`src/rtl/sel_ctrl_pkg.sv`:
```
// Package: sel_ctrl_pkg
// Purpose: Shared types and helpers for the pattern-select button controller.
//   - sel_state_e : press-tracking FSM encoding
//   - SEL_W       : width of the pattern select
//   - next_sel()  : wrapping advance shared by the press and auto-cycle paths
package sel_ctrl_pkg;

    localparam int unsigned SEL_W = 2;

    typedef enum logic [1:0] {
        ST_IDLE    = 2'd0,
        ST_PRESSED = 2'd1,
        ST_HELD    = 2'd2
    } sel_state_e;

    // Advance the select, wrapping to 0 after the last pattern.
    function automatic logic [SEL_W-1:0] next_sel(input logic [SEL_W-1:0] cur,
                                                  input int unsigned       num);
        if (32'(cur) >= num - 1) begin
            return '0;
        end
        return cur + 1'b1;
    endfunction

endpackage

```
`src/rtl/btn_debounce.sv`:
```
// Module: btn_debounce
// Purpose: Two-flop synchroniser followed by a counting debouncer for one raw button.
// Ports:
//   i_clk   in  system clock
//   i_rst   in  synchronous reset, active-low
//   i_raw   in  raw asynchronous button level
//   o_level out debounced level; follows a steady input DB_CYCLES+2 clocks later
module btn_debounce #(
    parameter int unsigned DB_CYCLES = 8
) (
    input  logic i_clk,
    input  logic i_rst,
    input  logic i_raw,
    output logic o_level
);

    localparam int unsigned CntW = (DB_CYCLES > 1) ? $clog2(DB_CYCLES) : 1;
    localparam logic [CntW-1:0] CntMax = CntW'(DB_CYCLES - 1);

    logic            sync1_q;
    logic            sync2_q;
    logic            level_q;
    logic [CntW-1:0] cnt_q;

    always_ff @(posedge i_clk) begin
        if (!i_rst) begin
            sync1_q <= 1'b0;
            sync2_q <= 1'b0;
            level_q <= 1'b0;
            cnt_q   <= '0;
        end else begin
            sync1_q <= i_raw;
            sync2_q <= sync1_q;
            // Any cycle of agreement restarts the count, so short glitches never flip the level.
            if (sync2_q != level_q) begin
                if (cnt_q == CntMax) begin
                    level_q <= sync2_q;
                    cnt_q   <= '0;
                end else begin
                    cnt_q <= cnt_q + 1'b1;
                end
            end else begin
                cnt_q <= '0;
            end
        end
    end

    assign o_level = level_q;

endmodule

```
`src/rtl/sel_button_ctrl.sv`:
```
// Module: sel_button_ctrl
// Purpose: Turns one push-button into the 2-bit pattern select for the pattern mux.
//   Short press advances the pattern, long press returns to pattern 0.
//   Optional feature macro: SEL_AUTO_CYCLE_EN -- auto-advance every AUTO_TICKS i_tick pulses
//   while the button is idle. Without it i_tick is ignored; the port list is the same.
// Ports:
//   i_clk     in  system clock
//   i_rst     in  synchronous reset, active-low
//   i_btn     in  raw push-button, 1 = pressed
//   i_tick    in  one-clock slow strobe (auto-cycle only)
//   o_sel     out pattern select
//   o_sel_chg out one-clock pulse in the cycle o_sel takes a new value
//   o_btn_db  out debounced button level
module sel_button_ctrl
    import sel_ctrl_pkg::*;
#(
    parameter int unsigned DB_CYCLES    = 8,
    parameter int unsigned HOLD_CYCLES  = 64,
    parameter int unsigned NUM_PATTERNS = 4,
    parameter int unsigned AUTO_TICKS   = 8
) (
    input  logic             i_clk,
    input  logic             i_rst,
    input  logic             i_btn,
    input  logic             i_tick,
    output logic [SEL_W-1:0] o_sel,
    output logic             o_sel_chg,
    output logic             o_btn_db
);

    localparam int unsigned HoldW = (HOLD_CYCLES > 1) ? $clog2(HOLD_CYCLES) : 1;
    localparam logic [HoldW-1:0] HoldMax = HoldW'(HOLD_CYCLES - 1);

    logic btn_db;

    btn_debounce #(
        .DB_CYCLES (DB_CYCLES)
    ) u_debounce (
        .i_clk   (i_clk),
        .i_rst   (i_rst),
        .i_raw   (i_btn),
        .o_level (btn_db)
    );

    sel_state_e       state_q;
    logic [HoldW-1:0] hold_cnt_q;
    logic [SEL_W-1:0] sel_q;
    logic             sel_chg_q;

`ifdef SEL_AUTO_CYCLE_EN
    localparam int unsigned AutoW = (AUTO_TICKS > 1) ? $clog2(AUTO_TICKS) : 1;
    localparam logic [AutoW-1:0] AutoMax = AutoW'(AUTO_TICKS - 1);
    logic [AutoW-1:0] auto_cnt_q;
`else
    logic unused_cfg;
    assign unused_cfg = i_tick ^ (AUTO_TICKS == 0);
`endif

    always_ff @(posedge i_clk) begin
        if (!i_rst) begin
            state_q    <= ST_IDLE;
            hold_cnt_q <= '0;
            sel_q      <= '0;
            sel_chg_q  <= 1'b0;
`ifdef SEL_AUTO_CYCLE_EN
            auto_cnt_q <= '0;
`endif
        end else begin
            sel_chg_q <= 1'b0;
            unique case (state_q)
                ST_IDLE: begin
                    if (btn_db) begin
                        state_q    <= ST_PRESSED;
                        hold_cnt_q <= '0;
`ifdef SEL_AUTO_CYCLE_EN
                        auto_cnt_q <= '0;
`endif
                    end
`ifdef SEL_AUTO_CYCLE_EN
                    else if (i_tick) begin
                        if (auto_cnt_q == AutoMax) begin
                            sel_q      <= next_sel(sel_q, NUM_PATTERNS);
                            sel_chg_q  <= 1'b1;
                            auto_cnt_q <= '0;
                        end else begin
                            auto_cnt_q <= auto_cnt_q + 1'b1;
                        end
                    end
`endif
                end
                ST_PRESSED: begin
                    if (!btn_db) begin
                        // Short press; ticks are not counted here so the press is the only advance.
                        state_q   <= ST_IDLE;
                        sel_q     <= next_sel(sel_q, NUM_PATTERNS);
                        sel_chg_q <= 1'b1;
`ifdef SEL_AUTO_CYCLE_EN
                        auto_cnt_q <= '0;
`endif
                    end else if (hold_cnt_q == HoldMax) begin
                        // Long press: forced to 0 and flagged even if already 0.
                        state_q   <= ST_HELD;
                        sel_q     <= '0;
                        sel_chg_q <= 1'b1;
                    end else begin
                        hold_cnt_q <= hold_cnt_q + 1'b1;
                    end
                end
                ST_HELD: begin
                    if (!btn_db) begin
                        state_q <= ST_IDLE;
                    end
                end
                default: state_q <= ST_IDLE;
            endcase
        end
    end

    assign o_sel     = sel_q;
    assign o_sel_chg = sel_chg_q;
    assign o_btn_db  = btn_db;

endmodule
```
`config.mk`:
```
export PLATFORM = asap7
export DESIGN_NAME = sel_button_ctrl
export DESIGN_NICKNAME = d
export VERILOG_FILES = /design/src/rtl/sel_ctrl_pkg.sv /design/src/rtl/btn_debounce.sv /design/src/rtl/sel_button_ctrl.sv
export SDC_FILE = /design/constraint.sdc
export NUM_CORES = 1
export LEC_CHECK = 0
export BUFFER_PORTS_ARGS = -buffer_cell BUFx2_ASAP7_75t_R
export CORE_ASPECT_RATIO = 0.75
export CORE_MARGIN = 2.5
export CORE_UTILIZATION = 26
export CORNER = WC
export CTS_CLUSTER_DIAMETER = 8
export DETAILED_ROUTE_END_ITERATION = 12
export SLEW_MARGIN = 20
export SYNTH_ARGS = -nofsm -noshare
export SYNTH_HDL_FRONTEND = slang
export SYNTH_HIERARCHICAL = 1
export SYNTH_MINIMUM_KEEP_SIZE = 0
export SYNTH_SLANG_ARGS = --single-unit
```
`constraint.sdc`:
```
# times in ps, capacitances in fF
create_clock -name i_clk -period 318 [get_ports i_clk]
set_input_delay 63.6 -clock i_clk [delete_from_list [all_inputs] [get_ports i_clk]]
set_output_delay 63.6 -clock i_clk [all_outputs]
set_load 2 [all_outputs]
```
==> run summary, run 1 <==
status: finished with violations
failing checks: setup timing
vias: 886
Skew-Pair Late Insertion Delay: 67 ps
largest family of logic cells by synthesized area: simple AND/OR/NAND/NOR gates
first-pass GRT wire length: 367 µm
clock skew: 5.34 ps
Worst setup EP type: flop
fillers: 205
clock root cell: BUFx2
drc violations: 0
Syn Area/Cell: 0.134 µm²
synthesized flop and latch total: 17
post-DP HPWL: 175 µm
num rows: 21
Routed Antenna Nets: 0
XOR/XNOR Fraction of Synth Area: 0.0291
Iter 0 DRT Violations: 14
GRT Util Overall: 0.0201
Worst setup SP type: flop
Multi-input gate area: 6.21 µm²
f_max: 3.14 GHz
Fin. Hold Viols: 0
Leak: 197 nW
Max Fanout on Critical Path: 5
PD cells: 5760 nW/µm²
Net count, final: 123
share of cells above drive strength 1: 0.432
area of the core: 44.1 µm²
most frequent cells in the layout: BUFx2 (25), DFFHQNx1 (17), INVx1 (12), AND3x1 (6), OR3x1 (5)
Placement Cell Area: 14.6 µm²
final setup violating endpoints: 1
RSZ-0062 raised after global routing: yes
Port Buf Inserts: 6
max_cap viols: 0
peak supply drop: 1210 µV
pin count of the biggest net entering global routing: 11
total gr overflow: 0
Worst Slack Setup Final: -0.213 ps
mapped cell area: 12.0 µm²
total power: 0.0892 mW
Ant. Diodes: 0
clock period minus worst slack: 318 ps
Seq. cell area: 4.96 µm²
final wirelength: 220 µm
Non-Filler Instances: 160
fin. max-slew vios: 0
area grow syn2layout: 28.5%
Compound-Gate Fraction of Synth Area: 0.219
Die W: 12.9 µm
post-route cell area: 15.5 µm²
Least-Margin Pin Slew: 102 ps
clock sink count: 17
Ys Warns: 33
Seq/Total Area, Yosys: 0.412
Die ar.: 140 µm²
Tcrit/Tclk final: 1.00
Worst-path clk slew: 49 ps
number of distinct library cells after synthesis: 26
placed insts: 151
post-synthesis cell count: 90
Mapped Nets: 94
CTS tree: built
relative slew slack: 0.680
Via-to-Cell Ratio: 5.54
hold crit path type: input port to flop
drt wl/cell: 1.38 µm
Die Y: 10.9 µm
CTS max path bufs: 2
Routability Congestion: 0.546
Fin Setup TNS: -0.213 ps
Crit path arrival time: 371 ps
First-pass DRT Iterations: 2
WP data required: 370 ps
H-tree depth: 1
vias in the first global route: 849
synthesized-area fraction occupied by and/or/nand/nor cells: 0.268
Crit Path Category: flop to flop
commonest non-fill, non-tap cell in the layout: BUFx2
Adder-Cell Fraction of Synth Area: 0
total CTS buffers: 3
initial core utilization: 0.273
Top-Level Pins: 8
[per-layer routing]
metal,wire length [µm],vias up,global-route usage
M1,-,365,-
M2,91,475,0.0452
M3,105,39,0.0372
M4,17,7,0.00853
M5,4,0,0.00685
M6,0,0,0
M7,0,-,0
[worst paths after layout]
| kind | end | slack (ps) | cells after the start | from |
|---|---|---|---|---|
| worst min-delay path | u_debounce/sync1_q$_SDFF_PN0_ | 18 | 2 | i_btn |
| worst max register to register | hold_cnt_q[2]$_SDFFE_PN0P_ | -0.2 | 4 | hold_cnt_q[0]$_SDFFE_PN0P_ |
| worst max-delay path | hold_cnt_q[2]$_SDFFE_PN0P_ | -0.2 | 4 | hold_cnt_q[0]$_SDFFE_PN0P_ |
| worst min register to register | u_debounce/sync2_q$_SDFF_PN0_ | 74 | 1 | u_debounce/sync1_q$_SDFF_PN0_ |
[Yosys cell counts]
cell type   n  area (µm²)
NAND2x1     4       0.350
OA21x2      4       0.408
AO21x1      2       0.175
AOI21x1     3       0.350
BUFx6f      1       0.146
OAI21x1     4       0.467
OA31x2      1       0.219
AND4x2      1       0.117
AO221x1     1       0.146
AND5x1      1       0.117
AND2x2      4       0.350
NOR2x1      2       0.175
BUFx2       1      0.0729
NOR2x2      1       0.146
OR2x2       2       0.175
NOR3x1      1       0.160
OR4x1       2       0.204
OR3x1       5       0.437
DFFHQNx1   17        4.96
OA211x2     3       0.350
OR4x2       2       0.233
OR5x1       2       0.233
AND3x1      6       0.525
INVx1      15       0.656
XOR2x1      2       0.350
AOI211x1    3       0.525
[layout make-up]
cell class | instances | area share
Timing Repair Buffer | 26 | 0.126
Inverter | 15 | 0.0452
Sequential cell | 17 | 0.320
Tap cell | 42 | 0.0792
Clock buffer | 4 | 0.0273
Multi-Input combinational cell | 56 | 0.402
[sequential cells by signal, indices dropped and copies added, names as in the netlist]
register	flops
o_sel	2
u_debounce/cnt_q	3
o_sel_chg	1
hold_cnt_q	6
u_debounce/sync1_q	1
state_q	2
u_debounce/sync2_q	1
u_debounce/o_level	1
[critical path: stages, from the launching register on]
cell and delay [ps]:
DFFHQNx1 109, OR2x2 48, OR5x1 70, OA211x2 61, NOR2x2 15
[cells by family (layout without fill, tap and decap cells)]
group | count (synthesis) | after routing
xor gates and xnor gates | 2 | 2
AOI/OAI and AO/OA | 21 | 21
buffers and inverters | 17 | 45
and+or+nand+nor | 33 | 33
DFF | 17 | 17
[stage by stage]
stage / setup slack, ps / hold WS [ps] / util
after floorplan: -15.9 / 66.5 / -
after CTS: 0.776 / 16.3 / 0.347
final: -0.213 / 17.6 / 0.351
after detailed placement: -2.41 / 75.0 / 0.332
after global placement: 0.191 / 73.1 / 0.332
after global routing: -6.01 / 11.2 / 0.351
[report_power, final]
part           internal, mW  switching (mW)  leakage [nW]
registers            0.0502        0.000541          43.3
logic               0.00171         0.00229           147
clock network        0.0179          0.0163          7.07
[timing repair]
item | in CTS | in global routing
hold buffers | 0 | 0
pin swaps | 1 | 0
endpoints found under the setup margin | 3 | 4
gates resized for setup | 1 | 3
setup buffers | 3 | 2
Note: power is estimated with default switching activity, not from simulation.
==> run 2: changes to the inputs <==
--- a/config.mk
+++ b/config.mk
@@ -18,3 +18,4 @@
 export SYNTH_HIERARCHICAL = 1
 export SYNTH_MINIMUM_KEEP_SIZE = 0
 export SYNTH_SLANG_ARGS = --single-unit
+export TNS_END_PERCENT = 10
==> run 2 against run 1 <==
Effect of this change:
- largest cell class unchanged
- combinational power hardly changed
- via count is 4.4% lower
- first-iteration DRC count grew to 2.6 times the previous value
- sequential share of layout area is 0.55 points higher
- design area is 1.7% lower
- routed wire length is 0.45% higher
- utilization is 0.60 points lower
- register-to-register slack worse by 2 ps
- largest power group unchanged
- the run still ends with setup timing unresolved
- highest routed layer unchanged
==> run summary, run 2 (synthesized netlist as in run 1, its figures left out) <==
post-DP HPWL: 173 µm (-1.5%)
clock period minus worst slack: 320 ps (+1.61 ps)
clock skew: 5.48 ps (+0.141 ps)
WP data required: 370 ps (about the same)
M3 routed WL: 102 µm (-2.9%)
clock root cell: BUFx2
Worst Slack Setup Final: -1.83 ps (-1.61 ps)
placed insts: 151 (unchanged)
Worst Path Buf+Inv: 0 (unchanged)
CP max stage cell: DFFHQNx1
Skew-Pair Late Insertion Delay: 67 ps (about the same)
num rows: 21 (unchanged)
hold crit path type: input port to flop
Non-Filler Instances: 156 (-2.5%)
Die ar.: 140 µm² (unchanged)
First-pass DRT Iterations: 3 (+1)
Routability Congestion: 0.545 (about the same)
WL M4: 18 µm (+5.9%)
vias in the first global route: 844 (-0.59%)
cts hold-fix bufs: 0 (unchanged)
drc violations: 0 (unchanged)
Tcrit/Tclk final: 1.01 (+0.00508)
Worst setup EP type: flop
wire length on M2: 95 µm (+4.4%)
area grow syn2layout: 26.3%
crit-path leading delay family: simple AND/OR/NAND/NOR gates
max_cap viols: 0 (unchanged)
area of the core: 44.1 µm² (unchanged)
Sw Share: 0.215 (about the same)
Top-Level Pins: 8 (unchanged)
Iter 0 DRT Violations: 36 (+22)
Fin Setup TNS: -1.83 ps (-1.61 ps)
pin count of the biggest net entering global routing: 11 (unchanged)
clock sink count: 17 (unchanged)
max reg flops: 6 (unchanged)
crit-path cells: OR2x2 > OR5x1 > OA211x2 > NOR2x2
GRT Util Overall: 0.0208 (+0.000776)
Least-Margin Pin Slew: 105 ps (+2.26 ps)
Critical Path Max Stage Delay: 108 ps (about the same)
fillers: 218 (+6.3%)
WHS: 17.4 ps (-0.254 ps)
Crit Path Category: flop to flop
cell internal pwr: 0.0698 mW (about the same)
Routed Antenna Nets: 0 (unchanged)
vias: 847 (-4.4%)
Sequential Power Share: 0.570 (about the same)
RSZ-0062 raised after global routing: yes
final setup violating endpoints: 1 (unchanged)
Via-to-Cell Ratio: 5.43 (-2.0%)
top flop regs: hold_cnt_q (6), u_debounce/cnt_q (3)
status: finished with violations
Worst setup SP type: flop
Ant. Diodes: 0 (unchanged)
peak supply drop: 1260 µV (+4.2%)
initial core utilization: 0.273 (unchanged)
Die W: 12.9 µm (unchanged)
failing checks: setup timing
Clock power frac: 0.384 (about the same)
commonest non-fill, non-tap cell in the layout: BUFx2
total gr overflow: 0 (unchanged)
Switch Pwr: 0.0192 mW (about the same)
f_max: 3.13 GHz (-0.50%)
Max Fanout on Critical Path: 5 (unchanged)
most frequent cells in the layout: BUFx2 (22), DFFHQNx1 (17), INVx1 (13), AND3x1 (6), OR3x1 (5)
CTS tree: built
H-tree depth: 1 (unchanged)
Net count, final: 119 (-3.3%)
drt wl/cell: 1.42 µm (+3.0%)
relative slew slack: 0.673 (-0.00705)
fin. max-slew vios: 0 (unchanged)
first-pass GRT wire length: 380 µm (+3.5%)
Leak: 190 nW (-3.5%)
total CTS buffers: 3 (unchanged)
final wirelength: 221 µm (+0.45%)
Port Buf Inserts: 6 (unchanged)
CTS max path bufs: 2 (unchanged)
Worst-path clk slew: 49 ps (about the same)
share of cells above drive strength 1: 0.404 (-0.0287)
Fin. Hold Viols: 0 (unchanged)
Largest Register: hold_cnt_q
Die Y: 10.9 µm (unchanged)
total power: 0.0892 mW (about the same)
PD cells: 5860 nW/µm² (+1.7%)
Crit path arrival time: 372 ps (about the same)
fin util: 0.345 (-0.00595)
Gate power share: 0.046 (about the same)
[run 2: timing repair]
action                                  CTS  global route
pin swaps                                 0             2
setup buffers                             1             0
endpoints found under the setup margin    3             5
gates resized for setup                   1             2
[run 2: layout make-up]
type	instances	area, µm²	area share
well taps	42	1.22	0.0805
clock buffers	4	0.423	0.0278
inverters	15	0.685	0.0451
flip-flops and latches	17	4.96	0.326
multi-input cells	56	6.21	0.408
repair buffers	22	1.71	0.112
[run 2: metal layers]
layer,track usage,part of all wire
M7,0,0
M6,0,0
M5,0.00685,0.018
M4,0.0102,0.081
M3,0.0372,0.46
M2,0.0477,0.43
[run 2: per-stage QoR]
stage / instance area, µm² / worst slack (ps)
final: 15.2 / -1.83
after global routing: 15.2 / -9.25
after floorplan: 12.1 / -15.9
after detailed placement: 14.6 / -2.01
after global placement: 14.6 / 0.177
after CTS: 15.1 / -1.98
[run 2: path summary, 6_finish.rpt]
check	start	to	slack, ps	depth (start not counted)
max	hold_cnt_q[0]$_SDFFE_PN0P_	hold_cnt_q[2]$_SDFFE_PN0P_	-2	4
min	i_btn	u_debounce/sync1_q$_SDFF_PN0_	17	2
max reg2reg	hold_cnt_q[0]$_SDFFE_PN0P_	hold_cnt_q[2]$_SDFFE_PN0P_	-2	4
min reg2reg	u_debounce/sync1_q$_SDFF_PN0_	u_debounce/sync2_q$_SDFF_PN0_	74	1
[run 2: power groups by stage]
stage | logic, mW | registers [mW] | clock network, mW
3_3_place_gp | 0.00412 | 0.0529 | 0
4_1_cts | 0.00418 | 0.0508 | 0.0348
6_report | 0.00413 | 0.0508 | 0.0342
2_1_floorplan | 0.00283 | 0.0527 | 0
5_1_grt | 0.00437 | 0.0508 | 0.0367
3_5_place_dp | 0.00416 | 0.0530 | 0
